--- config.mk ---
export PLATFORM = ihp-sg13g2
export DESIGN_NAME = pipelined_adder
export DESIGN_NICKNAME = d
export VERILOG_FILES = /design/src/rtl/pipelined_adder_pkg.sv /design/src/rtl/adder_segment.sv /design/src/rtl/pipelined_adder.sv
export SDC_FILE = /design/constraint.sdc
export NUM_CORES = 1
export LEC_CHECK = 0
export ABC_AREA = 1
export BUFFER_PORTS_ARGS = -buffer_cell sg13g2_buf_2
export CORE_ASPECT_RATIO = 0.8
export CORE_MARGIN = 25
export CORE_UTILIZATION = 44
export CTS_BUF_LIST = sg13g2_buf_4
export CTS_CLUSTER_SIZE = 7
export DETAILED_ROUTE_END_ITERATION = 10
export PLACE_DENSITY_LB_ADDON = 0.12
export SLEW_MARGIN = 15
export SYNTH_ARGS = -nofsm -noshare
export SYNTH_HDL_FRONTEND = slang
export SYNTH_SLANG_ARGS = --single-unit
export TNS_END_PERCENT = 30
--- constraint.sdc ---
create_clock -name clk -period 0.8 [get_ports clk]
set_input_delay 0.16 -clock clk [delete_from_list [all_inputs] [get_ports clk]]
set_output_delay 0.16 -clock clk [all_outputs]
set_load 0.05 [all_outputs]
--- src/rtl/pipelined_adder_pkg.sv ---
// Shared defaults and segment-width derivation for the pipelined adder.
package pipelined_adder_pkg;

  localparam int unsigned DefWidth  = 16;
  localparam int unsigned DefStages = 4;

  // Bits handled by each pipeline stage; guards against a zero stage count.
  function automatic int unsigned seg_width(input int unsigned width, input int unsigned stages);
    return (stages == 0) ? width : width / stages;
  endfunction

endpackage

--- src/rtl/adder_segment.sv ---
// SEG-bit ripple-carry adder built from 1-bit full adders.
module adder_segment #(
  parameter int unsigned SEG = 4
) (
  input  logic [SEG-1:0] a,
  input  logic [SEG-1:0] b,
  input  logic           carry_in,
  output logic [SEG-1:0] sum,
  output logic           carry_out
);

  logic [SEG:0] carry;

  // Ripple the carry through one full adder per bit.
  always_comb begin
    sum      = '0;
    carry    = '0;
    carry[0] = carry_in;
    for (int i = 0; i < SEG; i++) begin
      sum[i]       = a[i] ^ b[i] ^ carry[i];
      carry[i + 1] = (a[i] & b[i]) | (carry[i] & (a[i] ^ b[i]));
    end
  end

  assign carry_out = carry[SEG];

endmodule

--- src/rtl/pipelined_adder.sv ---
// Carry-pipelined adder: one segment per stage, operands skewed in, sums deskewed out,
// with a valid/ready handshake that freezes the whole pipe while the output is stalled.
module pipelined_adder
  import pipelined_adder_pkg::*;
#(
  parameter int unsigned WIDTH  = DefWidth,
  parameter int unsigned STAGES = DefStages
) (
  input  logic             clk,
  input  logic             rst_n,
  input  logic             in_valid,
  output logic             in_ready,
  input  logic [WIDTH-1:0] in_a,
  input  logic [WIDTH-1:0] in_b,
  input  logic             in_carry,
  output logic             out_valid,
  input  logic             out_ready,
  output logic [WIDTH-1:0] out,
  output logic             out_carry,
  output logic             out_overflow
);

  localparam int unsigned Seg  = seg_width(WIDTH, STAGES);
  localparam int unsigned Last = STAGES - 1;

  if (STAGES < 1 || (WIDTH % STAGES) != 0) begin : g_param_check
    $error("pipelined_adder: WIDTH must be a non-zero multiple of STAGES (STAGES >= 1)");
  end

  // Stage k register: x holds finished sum bits below the stage boundary and the
  // still-unprocessed A bits above it, so the full word exits as the sum.
  logic             valid_q [STAGES];
  logic             carry_q [STAGES];
  logic [WIDTH-1:0] x_q     [STAGES];
  logic             ovf_q;

  logic             v_in  [STAGES];
  logic             c_in  [STAGES];
  logic [WIDTH-1:0] x_in  [STAGES];
  logic [WIDTH-1:0] y_in  [STAGES];
  logic [Seg-1:0]   s_seg [STAGES];
  logic             c_seg [STAGES];
  logic [WIDTH-1:0] x_d   [STAGES];
  logic             ovf_d;
  logic             stall;

  assign stall    = valid_q[Last] && !out_ready;
  assign in_ready = !stall;

  // Stage inputs: stage 0 from the ports, later stages from the previous register.
  always_comb begin
    v_in[0] = in_valid;
    c_in[0] = in_carry;
    x_in[0] = in_a;
    for (int k = 1; k < STAGES; k++) begin
      v_in[k] = valid_q[k-1];
      c_in[k] = carry_q[k-1];
      x_in[k] = x_q[k-1];
    end
  end

  // B operand skew chain; only needed when there is more than one stage.
  assign y_in[0] = in_b;
  if (STAGES > 1) begin : g_skew
    logic [WIDTH-1:0] y_q [STAGES-1];

    // Carry B forward alongside its beat, frozen on stall.
    always_ff @(posedge clk or negedge rst_n) begin
      if (!rst_n) begin
        for (int k = 0; k < STAGES - 1; k++) y_q[k] <= '0;
      end else if (!stall) begin
        for (int k = 0; k < STAGES - 1; k++) y_q[k] <= y_in[k];
      end
    end

    for (genvar k = 1; k < STAGES; k++) begin : g_tap
      assign y_in[k] = y_q[k-1];
    end
  end

  for (genvar k = 0; k < STAGES; k++) begin : g_seg
    adder_segment #(
      .SEG(Seg)
    ) u_adder_segment (
      .a        (x_in[k][k*Seg +: Seg]),
      .b        (y_in[k][k*Seg +: Seg]),
      .carry_in (c_in[k]),
      .sum      (s_seg[k]),
      .carry_out(c_seg[k])
    );
  end

  // Replace the segment just added with its sum bits.
  always_comb begin
    for (int k = 0; k < STAGES; k++) begin
      x_d[k]                = x_in[k];
      x_d[k][k*Seg +: Seg] = s_seg[k];
    end
  end

  // Carry into the MSB is recovered as a ^ b ^ sum at that bit.
  assign ovf_d = c_seg[Last] ^ x_in[Last][WIDTH-1] ^ y_in[Last][WIDTH-1] ^ s_seg[Last][Seg-1];

  // Pipeline registers advance together; bubbles move with valid low.
  always_ff @(posedge clk or negedge rst_n) begin
    if (!rst_n) begin
      for (int k = 0; k < STAGES; k++) begin
        valid_q[k] <= 1'b0;
        carry_q[k] <= 1'b0;
        x_q[k]     <= '0;
      end
      ovf_q <= 1'b0;
    end else if (!stall) begin
      for (int k = 0; k < STAGES; k++) begin
        valid_q[k] <= v_in[k];
        carry_q[k] <= c_seg[k];
        x_q[k]     <= x_d[k];
      end
      ovf_q <= ovf_d;
    end
  end

  assign out_valid    = valid_q[Last];
  assign out          = x_q[Last];
  assign out_carry    = carry_q[Last];
  assign out_overflow = ovf_q;

endmodule

# [Word level (Yosys, flattened, before mapping)]
# Cells that the tools add are included.
# Widths: inputs -> output; s select.
[word_totals] word_cells=102 ff_bits=121 input_bits=37 output_inout_bits=20
[op_classes] bitwise_logic=83 n_reduce_logical=3
[ops] op="$xor 1x1->1" n=35
[ops] op="$and 1x1->1" n=32
[ops] op="$or 1x1->1" n=16
[ops] op="$logic_not 1->1" n=2
[ops] op="$logic_and 1x1->1" n=1

# [Depth between registers and ports, before layout]
# Gate-level depths: netlist of run 1.
[depth] word_depth=12 mapped_depth=10 ltp_nobuf=10

# [Modules after synthesis]
# Synthesis of run 1 repeated with hierarchy kept, for this count alone.
[unflattened] cells_unflattened=352 hier_area_um2=7999.7
[by_module_without_submodules] module="pipelined_adder" cells_per_inst=256 seq_area_each_um2=4751.9 area_each_um2=7041.7 instances=1
[by_module_without_submodules] module="adder_segment" cells_per_inst=24 seq_area_each_um2=0.0 area_each_um2=239.5 instances=4

# [Least setup slack after synthesis of run 1]
# OpenSTA, ideal clock, no wires.
[synth_timing] path_kind="reg2reg" start="reg valid_q (netlist bit out_valid)" end="reg x_q (netlist bit out[14])" stages_incl_launch_ff=6 path_buffers=2 required_time_ns=0.675 setup_ns=0.125 arrival_time_ns=0.865 setup_slack_ns=-0.190 period_less_slack_ns=0.990 cell_sequence="dfrbpq_1 -> nor2b_1 -> buf_4 -> inv_4 -> buf_2 -> a21oi_1"
[synth_between] elab_chain_cells=1
[synth_lines] item="from (decl)" line="pipelined_adder.sv:32" text="logic valid_q [STAGES];"
[synth_lines] item="from (signal, indexed assignment)" line="pipelined_adder.sv:115" text="valid_q[k] <= v_in[k];"
[synth_lines] item="$logic_and 1x1->1" line="pipelined_adder.sv:47" text="assign stall = valid_q[Last] && !out_ready;"
[synth_lines] item="to (signal, indexed assignment)" line="pipelined_adder.sv:117" text="x_q[k] <= x_d[k];"
[synth_lines] item="to (decl)" line="pipelined_adder.sv:34" text="logic [WIDTH-1:0] x_q [STAGES];"
# No other way between the ends.
# A chain may end at the register's enable or synchronous reset.

# [Final worst setup path of run 1]
[layout_timing] start="reg valid_q (netlist bit out_valid)" end="reg g_skew.y_q[44] in the netlist's numbering"
[layout_between] elab_chain_cells=1
[layout_lines] item="$logic_and 1x1->1" line="pipelined_adder.sv:47"
[layout_lines] item="to (decl)" line="pipelined_adder.sv:65" text="logic [WIDTH-1:0] y_q [STAGES-1];"
# No other way between the ends.

==> results of run 1 <==
==> timing repair <==
item,in CTS,in global routing
resized for setup,58,34
pin swaps,1,2
hold buffers,0,0
setup buffers,6,6
setup endpoints to repair,109,117
==> cells in the mapped netlist (all sizes together) <==
cell type  count  area [sq um]
dfrbpq        97          4752
nand2         68         580.6
mux2          62          1125
nor2          24         188.7
a21oi         19         172.4
inv           16         99.79
buf           14         214.1
xnor2         12         174.2
nand3         11         99.79
xor2          11         159.7
o21ai         10         90.72
nand2b         5         50.80
nor2b          1         9.072
==> registers in the layout, summed over array words and instances, names as in the netlist, 3 cells and up <==
signal and cells:
x_d 36, c_in 3, g_skew.y_q 24, x_in 12
v_in 3, out 16
==> worst register-to-register path, stage delays in order (launching register included) <==
cell,delay (ns)
dfrbpq_2,0.19
nor2b_2,0.13
buf_8,0.10
buf_1,0.09
buf_8,0.08
buf_16,0.07
buf_8,0.08
mux2_1,0.16
==> power by group through the flow <==
stage / registers, uW / clock network, uW / logic (uW)
after CTS: 10000 / 2000 / 6050
after global routing: 10300 / 2200 / 6750
after global placement: 9970 / 0 / 5140
final: 10100 / 1920 / 6160
after floorplan: 10600 / 0 / 3170
after detailed placement: 10000 / 0 / 5200
==> layout make-up <==
cell class	instances	area share [%]
inverters	16	1.090
clock inverters	15	0.8316
clock buffers	17	2.513
flip-flops and latches	97	48.81
multi-input cells	223	27.07
repair buffers	149	19.68
==> metal layers <==
layer | GRT usage [%] | routed length [microns] | vias to the layer above
Metal1 | - | - | 1552
Metal2 | 11.72 | 6183 | 1196
Metal3 | 8.672 | 5533 | 16
Metal4 | 0 | 118 | 0
Metal5 | 0 | 0 | -
==> through the flow <==
stage | TNS (ns) | total power, uW | worst slack [ns] | instances
after floorplan | -4.520 | 13740 | -0.05517 | 350
after global placement | -3.475 | 15110 | -0.08983 | 474
after detailed placement | -4.104 | 15210 | -0.09675 | 474
after CTS | -11.58 | 18070 | -0.1859 | 512
after global routing | -20.23 | 19200 | -0.2715 | 517
final | -14.00 | 18160 | -0.2169 | 517
==> logic make-up after synthesis <==
kind of cell	share of synthesized area (%)
flops	61.58
mux	14.58
compound gates	3.409
xor+xnor	4.326
simple gates	12.04
buf+inv	4.068
==> cell usage in the layout (no fill, tap or decap), types with 10 or more instances in the layout <==
cell type,netlist,final
nand2_2,24,25
dfrbpq_1,97,75
xor2_1,11,11
buf_4,8,23
nor2_1,20,20
o21ai_1,10,10
buf_1,0,54
mux2_1,62,62
buf_2,3,49
nand3_1,11,11
buf_8,3,37
dfrbpq_2,0,22
a21oi_1,19,19
inv_1,11,26
nand2_1,44,43
xnor2_1,12,12
==> worst max-delay path by stage <==
| stage | from | end | slack, ns | depth (start not counted) |
|---|---|---|---|---|
| final | out_valid | g_skew.y_q[44] | -0.22 | 7 |
| after global placement | x_in[36] | c_in[1] | -0.09 | 10 |
| after floorplan | out_valid | out[10] | -0.06 | 4 |
| after detailed placement | out_valid | g_skew.y_q[44] | -0.1 | 4 |
| after CTS | out_valid | in_ready | -0.19 | 4 |
| after global routing | out_valid | out[11] | -0.27 | 7 |
==> metrics.md, run 1 <==
| Metric | Value |
|---|---|
| Buffers on Ports | `56` |
| Final hold slack | `roughly 0.054 ns` |
| Rows | `30` |
| Drc violations | `0` |
| Vias | `2,764` |
| Post-synthesis cell count | `350` |
| First-pass GRT wire length | `a little under 20,000 microns` |
| FF/Latch Area | `approximately 0.0048 sq mm` |
| Hold endpoint | `g_skew.y_q[37]` |
| Vias per cell | `5.346` |
| Post-DP HPWL | `about 8900 microns` |
| CP Max Fanout | `8` |
| Final critical-path setup slack | `-0.2169 ns` |
| # clock sinks | `between 90 and 100` |
| WHS Path Cells | `2` |
| Yosys warnings | `1` |
| Worst path max stage delay | `0.19 ns` |
| Sequential area share after synthesis | `61.58%` |
| Area of the mapped netlist | `slightly below 0.008 sq mm` |
| Clock Path Buffers | `2` |
| Crit path buf inv count | `5` |
| Hold crit path type | `input port to flip-flop` |
| Ant. Diodes | `0` |
| Fin. Hold Viols | `0` |
| FF-to-FF End | `g_skew.y_q[44]` |
| Routed wire per std cell | `between 20 and 25 microns` |
| Skew final | `0.006308 ns` |
| Worst Tran Pin Value | `0.1434 ns` |
| PD cells | `1850 mW/mm^2` |
| Initial antenna violation count | `0` |
| Die height | `168.5 microns` |
| Final Slew Violations | `0` |
| GRT Util Overall | `5.025%` |
| Die area | `0.03336 sq mm` |
| Clk Latency, worst-skew pair | `0.29 ns` |
| Crit path cell chain | `nor2b_2 > buf_8 > buf_1 > buf_8 > buf_16 > buf_8 > mux2_1` |
| ANT nets after route | `0` |
| Chip width | `around 200 microns` |
| Seq cells post-synth | `97` |
| # fillers | `~850` |
| Worst reg2reg path depth | `7` |
| Flop-to-flop setup slack | `-0.22 ns` |
| Global route overflow | `0` |
| Worst EP required | `roughly 1 ns` |
| Layout area overhead | `27.23%` |
| Max-fanout violation count | `1` |
| Reg2reg start | `out_valid` |
| Nature of the critical path endpoint | `flip-flop` |
| Internal | `13,600 uW` |
| Total core area | `roughly 0.017 sq mm` |
| Final setup viols | `99` |
| Switching power | `4562 uW` |
| DRT Pass-1 Iters | `4` |
| Initial Utilization | `46.18%` |
| Drt initial violations | `68` |
| Violated checks | `fanout limit, setup timing` |
| Status | `complete, but fails checks` |
| Worst-path clk slew | `roughly 0.050 ns` |
| CP dominant cell by count | `buf_8` |
| Comb pwr share | `33.9%` |
| Vias in the first global route | `3,106` |
| Hold Path Origin | `in_b[5]` |
| Worst Path Arrival | `1.20 ns` |
| Final Routed Wirelength | `11,840 microns` |
| Layout cell share with drive strength beyond 1 | `between 30% and 40%` |
| Finished Cell Area | `0.009818 sq mm` |
| CP delay by family, top | `buffers and inverters` |
| Net count, final | `541` |
| IO Count | `57` |
| Ratio of final minimum period to clock period | `127.1%` |
| Post-Place Cell Area | `0.008842 sq mm` |
| Largest net degree at the start of global routing | `17` |
| Period minus WS final | `1.017 ns` |
| Yosys cell types | `20` |
| Slowest-stage cell, CP | `dfrbpq_2` |
| Syn_area_per_cell | `approximately 22 sq um` |
| Sw Ratio | `about 25%` |
| Leak | `0.5095 uW` |
| Root Driver | `buf_4` |
| Startpoint types | `flip-flop` |
| Worst slew margin | `a little over nine tenths` |
| Worst setup path class | `flip-flop to flip-flop` |
| VDD IR-drop max | `~0.038 V` |
| CTS tree | `done` |
| Multi-input logic area | `0.002658 sq mm` |
| Clock power frac | `10.6%` |
| Sequential Power Share | `55.5%` |
| Fmax | `983.4 MHz` |
| Routability Congestion | `0.5157` |
| Net Count, Synth | `roughly 390` |
| Final core occ | `58.75%` |
| Tap Cells | `0` |
| RSZ-0062 raised after global routing | `true` |
| H-tree level count | `4` |
| Max_cap viols | `0` |
| Num CTS Buffers | `17` |
(Power assumes the default switching activity.)
==> run 2, diff against run 1 <==
--- a/config.mk
+++ b/config.mk
@@ -9,7 +9,7 @@
 export BUFFER_PORTS_ARGS = -buffer_cell sg13g2_buf_2
 export CORE_ASPECT_RATIO = 0.8
 export CORE_MARGIN = 25
-export CORE_UTILIZATION = 44
+export CORE_UTILIZATION = 45
 export CTS_BUF_LIST = sg13g2_buf_4
 export CTS_CLUSTER_SIZE = 7
 export DETAILED_ROUTE_END_ITERATION = 10
==> run 2 against run 1 <==
  * Critical path depth unchanged
  * Worst hold slack about the same
  * Clock skew increased by 0.0013 ns
  * Clock power about the same
  * Design area increased by 1.5%
  * The run still ends with fanout limit, setup timing unresolved
  * Via count decreased by 1.7%
  * Sequential power about the same
  * Combinational power increased by 3%
==> metrics.md, run 2 (synthesized netlist as in run 1, its figures left out) <==
| Metric | Value |
|---|---|
| Status | `complete, but fails checks` |
| Violated checks | `fanout limit, setup timing` |
| Initial antenna violation count | `0` |
| Leak | `0.4922 uW` |
| Ant. Diodes | `0` |
| CTS tree | `done` |
| Metal4 Usage GRT | `0%` |
| Drt initial violations | `135` |
| Reg2reg start | `out_valid` |
| Max_cap viols | `0` |
| Cell depth of the worst setup path | `7` |
| Metal2 GRT Util | `around 12%` |
| Fin cells | `about 520` |
| Worst reg2reg path depth | `7` |
| CTS hold repair buffers | `0` |
| Die area | `around 0.033 sq mm` |
| IO Count | `57` |
| Tot Pwr | `18,390 uW` |
| Final Slew Violations | `0` |
| FF-to-FF End | `x_d[4]` |
| Hold crit path type | `input port to flip-flop` |
| Worst setup path class | `flip-flop to flip-flop` |
| GRT Max-Usage Layer | `Metal2` |
| Startpoint types | `flip-flop` |
| Ratio of final minimum period to clock period | `126.0%` |
| CP Max Fanout | `7` |
| Global route overflow | `0` |
| Drc violations | `0` |
| Layout cell share with drive strength beyond 1 | `33.21%` |
| WHS Path Cells | `2` |
| Nature of the critical path endpoint | `flip-flop` |
| Max-fanout violation count | `1` |
| # fillers | `845` |
| Final hold slack | `0.05390 ns` |
| Chip width | `between 150 and 200 microns` |
| VDD IR-drop max | `0.06466 V` |
| Net count, final | `545` |
| First-pass GRT wire length | `roughly 19,000 microns` |
| Largest net degree at the start of global routing | `17` |
| Period minus WS final | `just over 1 ns` |
| Post-DP HPWL | `8884 microns` |
| PD cells | `~1800 mW/mm^2` |
| Most common cell after layout, fill and taps aside | `dfrbpq_1` |
| Crit path buf inv count | `5` |
| Die height | `167.1 microns` |
| Flop-to-flop setup slack | `-0.21 ns` |
| Routability Congestion | `0.5025` |
| Final critical-path setup slack | `-0.2083 ns` |
| Final setup viols | `95` |
| Worst-path clk slew | `0.05 ns` |
| Rows | `30` |
| Worst slew margin | `between 90% and 100%` |
| Layout area overhead | `29.18%` |
| Worst Path Arrival | `1.19 ns` |
| H-tree level count | `4` |
| Fmax | `a little under 1000 MHz` |
| Skew final | `0.007645 ns` |
| Hold Path Origin | `in_b[10]` |
| Vias per cell | `5.213` |
| Num CTS Buffers | `17` |
| Max reg flops | `36` |
| Vias in the first global route | `3,073` |
| Worst Tran Pin Value | `0.1473 ns` |
| Crit path cell chain | `nor2b_2 > buf_8 > buf_1 > buf_8 > buf_16 > buf_1 > mux2_1` |
| Initial Utilization | `~47%` |
| Final Routed Wirelength | `11,870 microns` |
| Slowest-stage cell, CP | `dfrbpq_2` |
| GR Layer Usage Metal3 | `8.333%` |
| RSZ-0062 raised after global routing | `true` |
| Hold endpoint | `g_skew.y_q[42]` |
| Worst path max stage delay | `around 0.19 ns` |
| Clk Latency, worst-skew pair | `0.29 ns` |
| Fin. Hold Viols | `0` |
| Clock Path Buffers | `2` |
| Total core area | `0.01655 sq mm` |
| CP delay by family, top | `buffers and inverters` |
| # clock sinks | `97` |
| Dpl cells | `478` |
| DRT Pass-1 Iters | `4` |
| Root Driver | `buf_4` |
| Buffers on Ports | `56` |
| Routed wire per std cell | `about 23 microns` |
| Worst EP required | `0.98 ns` |
| Most frequent cells in the layout | `dfrbpq_1, mux2_1, buf_1` |
| ANT nets after route | `0` |
| Tap Cells | `0` |
| Vias | `between 2,000 and 3,000` |
| GRT Util Overall | `5.043%` |
[run 2: changes by cell type in the layout (fill, tap and decap cells not counted), sizes merged]
cell,delta
buf,+4
[run 2: per-layer routing]
| layer | wire length (microns) | share of wire [%] |
|---|---|---|
| Metal2 | 6473 | 55 |
| Metal3 | 5306 | 45 |
| Metal4 | 87 | 0.73 |
| Metal5 | 0 | 0 |
[run 2: worst register-to-register path, stage by stage, from the launching register on]
cell and delay (ns):
dfrbpq_2 0.19, nor2b_2 0.12, buf_8 0.09, buf_1 0.08, buf_8 0.11, buf_16 0.09
buf_1 0.07, mux2_1 0.15
[run 2: final cells by class]
| type | count | area [sq um] | area share (%) |
|---|---|---|---|
| clock inverters | 15 | 81.65 | 0.8191 |
| clock buffers | 17 | 246.8 | 2.475 |
| repair buffers | 153 | 2081 | 20.88 |
| flip-flops and latches | 97 | 4794 | 48.09 |
| multi-input cells | 223 | 2658 | 26.67 |
| inverters | 16 | 107.1 | 1.074 |
[run 2: repair_timing]
action,CTS,global route
pin swaps,5,9
setup endpoints to repair,105,117
resized for setup,58,29
setup buffers,8,4
[run 2: worst max-delay path by stage]
stage,startpoint,to,slack (ns)
after floorplan,out_valid,out[10],-0.06
after global placement,x_in[24],x_d[11],-0.08
final,out_valid,x_d[4],-0.21
after global routing,out_valid,in_ready,-0.29
after detailed placement,in_a[0],c_in[2],-0.14
after CTS,out_valid,in_ready,-0.24
[run 2: through the flow]
step	TNS, ns	utilization, %	worst slack, ns	cell area [sq um]
2_1_floorplan	-4.520	-	-0.05517	7860
3_3_place_gp	-3.039	54.37	-0.08443	8998
3_5_place_dp	-3.685	54.37	-0.1374	8998
4_1_cts	-10.02	59.23	-0.2405	9801
5_1_grt	-15.60	60.24	-0.2908	9968
6_report	-9.423	60.24	-0.2083	9968
[run 2: power by group]
group | total [uW] | switching, uW | internal [uW]
combinational | 6350 | 2750 | 3600
sequential | 10100 | 789 | 9300
clock | 1950 | 1120 | 835
==> run 3, diff against run 2 <==
--- a/config.mk
+++ b/config.mk
@@ -9,7 +9,7 @@
 export BUFFER_PORTS_ARGS = -buffer_cell sg13g2_buf_2
 export CORE_ASPECT_RATIO = 0.8
 export CORE_MARGIN = 25
-export CORE_UTILIZATION = 45
+export CORE_UTILIZATION = 35
 export CTS_BUF_LIST = sg13g2_buf_4
 export CTS_CLUSTER_SIZE = 7
 export DETAILED_ROUTE_END_ITERATION = 10
==> run 3 against run 2 <==
  * Clock power about the same
  * Maximum frequency is 2.3% higher
  * Design area grew 0.73%
  * Cell count decreased by 1.3%
  * Critical endpoint is now x_d[44]
  * Worst hold slack got worse by 0.0033 ns
  * Critical path type unchanged
  * Clock skew is 0.0029 ns lower
  * Clock-buffer cell count unchanged
  * First-iteration DRC count down 47%
  * The flow still finishes with violations (fanout limit, setup timing)
  * Sequential power hardly changed
  * Non-clock buffer count shrank 7
  * Flip-flop and latch count stayed put
  * Die area rose by 20%
==> metrics.md, run 3 (synthesized netlist as in run 1, its figures left out) <==
| Metric | Value |
|---|---|
| Final Routed Wirelength | `11,990 microns` |
| Routability Congestion | `0.4976` |
| Dpl cells | `between 400 and 500` |
| Total core area | `0.02122 sq mm` |
| PD cells | `1834 mW/mm^2` |
| Global route overflow | `0` |
| DRT Pass-1 Iters | `4` |
| Final critical-path setup slack | `-0.1853 ns` |
| Worst path max stage delay | `roughly 0.19 ns` |
| Vias per cell | `5.267` |
| Leak | `0.7826 uW` |
| Skew final | `0.004785 ns` |
| ANT nets after route | `0` |
| Status | `complete, but fails checks` |
| Chip width | `216.0 microns` |
| Max_cap viols | `0` |
| Worst-path clk slew | `0.05 ns` |
| Final hold slack | `0.05062 ns` |
| Internal | `~14,000 uW` |
| Sequential Power Share | `54.8%` |
| Die height | `182.8 microns` |
| Slowest-stage cell, CP | `dfrbpq_2` |
| Final Slew Violations | `0` |
| Tap Cells | `0` |
| Drc violations | `0` |
| Fmax | `roughly 1000 MHz` |
| Die area | `0.03949 sq mm` |
| Crit path buf inv count | `4` |
| Ant. Diodes | `0` |
| Sw Ratio | `~25%` |
| # fillers | `1,208` |
| Num CTS Buffers | `17` |
| Metal2 GRT Util | `9.826%` |
| Max reg flops | `36` |
| Clock power frac | `10.5%` |
| Ratio of final minimum period to clock period | `123.2%` |
| Clk Latency, worst-skew pair | `0.29 ns` |
| Vias in the first global route | `3,065` |
| Routed wire per std cell | `23.33 microns` |
| Worst Path Arrival | `~1.2 ns` |
| # clock sinks | `slightly below 100` |
| CP dominant cell by count | `buf_8` |
| Metal4 Usage GRT | `0%` |
| H-tree level count | `4` |
| Largest net degree at the start of global routing | `17` |
| Violated checks | `fanout limit, setup timing` |
| Nature of the critical path endpoint | `flip-flop` |
| Clock Path Buffers | `2` |
| Switching power | `4615 uW` |
| Max-fanout violation count | `1` |
| GRT Util Overall | `4.348%` |
| Worst setup path class | `flip-flop to flip-flop` |
| Most common cell after layout, fill and taps aside | `dfrbpq_1` |
| GR Layer Usage Metal3 | `7.770%` |
| First-pass GRT wire length | `between 15,000 and 20,000 microns` |
| Layout area overhead | `30.12%` |
| Fin. Hold Viols | `0` |
| VDD IR-drop max | `between 0.02 and 0.03 V` |
| Hold crit path type | `input port to flip-flop` |
| Layout cell share with drive strength beyond 1 | `35.41%` |
| Rows | `34` |
| Worst Tran Pin Value | `0.1660 ns` |
| Final setup viols | `96` |
| Net count, final | `538` |
| CP Max Fanout | `7` |
| Root Driver | `buf_4` |
| Most frequent cells in the layout | `dfrbpq_1, mux2_1, buf_2, buf_1, nand2_1` |
| Crit path cell chain | `nor2b_2 > buf_8 > buf_4 > buf_8 > buf_8 > mux2_1` |
| Worst slew margin | `93.38%` |
| RSZ-0062 raised after global routing | `true` |
| Worst EP required | `0.98 ns` |
| Tot Pwr | `18,410 uW` |
| Startpoint types | `flip-flop` |
| IO Count | `57` |
| Setup TNS Final | `-11.35 ns` |
| Post-DP HPWL | `around 9200 microns` |
| CTS tree | `done` |
| CP delay by family, top | `buffers and inverters` |
| GRT Max-Usage Layer | `Metal2` |
| Comb pwr share | `34.7%` |
| CTS hold repair buffers | `0` |
| Period minus WS final | `0.9853 ns` |
| Initial antenna violation count | `0` |
| Buffers on Ports | `between 50 and 60` |
| Drt initial violations | `71` |
| Vias | `2,707` |
| Initial Utilization | `a little over a third` |
| Fin cells | `~500` |
==> run 3: changes by cell type in the layout (fill, tap and decap cells not counted) <==
cell / change
buf_2: -2
inv_8: -1
nor2_1: -6
buf_4: -2
nor2_2: +6
inv_16: +1
a21oi_2: +1
a21oi_1: -1
buf_1: -9
buf_8: +6
==> run 3: path summary, 6_finish.rpt <==
path | startpoint | endpoint | slack (ns) | depth (start not counted)
max | out_valid | x_d[44] | -0.19 | 6
min reg2reg | x_d[30] | x_d[30] | 0.30 | 2
min | in_a[6] | x_in[38] | 0.05 | 2
max in group asynchronous | rst_n | x_d[17] | 0.37 | 3
min in group asynchronous | rst_n | g_skew.y_q[43] | 0.13 | 1
max reg2reg | out_valid | x_d[44] | -0.19 | 6
==> run 3: layout make-up <==
cell class	instances	area, sq um	share of cell area [%]
Inverter	16	123.4	1.229
Sequential cell	97	4794	47.74
Multi-Input combinational cell	223	2685	26.74
Clock inverter	15	81.65	0.8132
Clock buffer	17	246.8	2.458
Timing Repair Buffer	146	2110	21.02
==> run 3: metrics by stage <==
| step | util [%] | setup slack, ns | area (sq um) |
|---|---|---|---|
| detailed placement | 42.43 | -0.09974 | 9005 |
| finish | 47.32 | -0.1853 | 10040 |
| global placement | 42.43 | -0.08577 | 9005 |
| floorplan | - | -0.05517 | 7860 |
| global route | 47.32 | -0.2720 | 10040 |
| CTS | 46.73 | -0.2174 | 9918 |
==> run 3: per-layer routing <==
| metal | vias up | wire length, microns | part of all wire (%) |
|---|---|---|---|
| Metal1 | 1547 | - | - |
| Metal5 | - | 0 | 0 |
| Metal3 | 5 | 5967 | 50 |
| Metal4 | 0 | 50 | 0.42 |
| Metal2 | 1155 | 5972 | 50 |
==> run 3: what timing repair did <==
| action | 4_1_cts | 5_1_grt |
|---|---|---|
| setup buffers | 7 | 3 |
| pin swaps | 4 | 4 |
| gates resized for setup | 73 | 28 |
| setup endpoints to repair | 105 | 116 |
==> run 3: power groups by stage <==
| stage | clock network (uW) | registers (uW) | logic [uW] |
|---|---|---|---|
| after floorplan | 0 | 10600 | 3170 |
| after global placement | 0 | 9980 | 5330 |
| after detailed placement | 0 | 9990 | 5380 |
| after CTS | 2030 | 10000 | 6390 |
| after global routing | 2200 | 10300 | 6980 |
| final | 1930 | 10100 | 6390 |
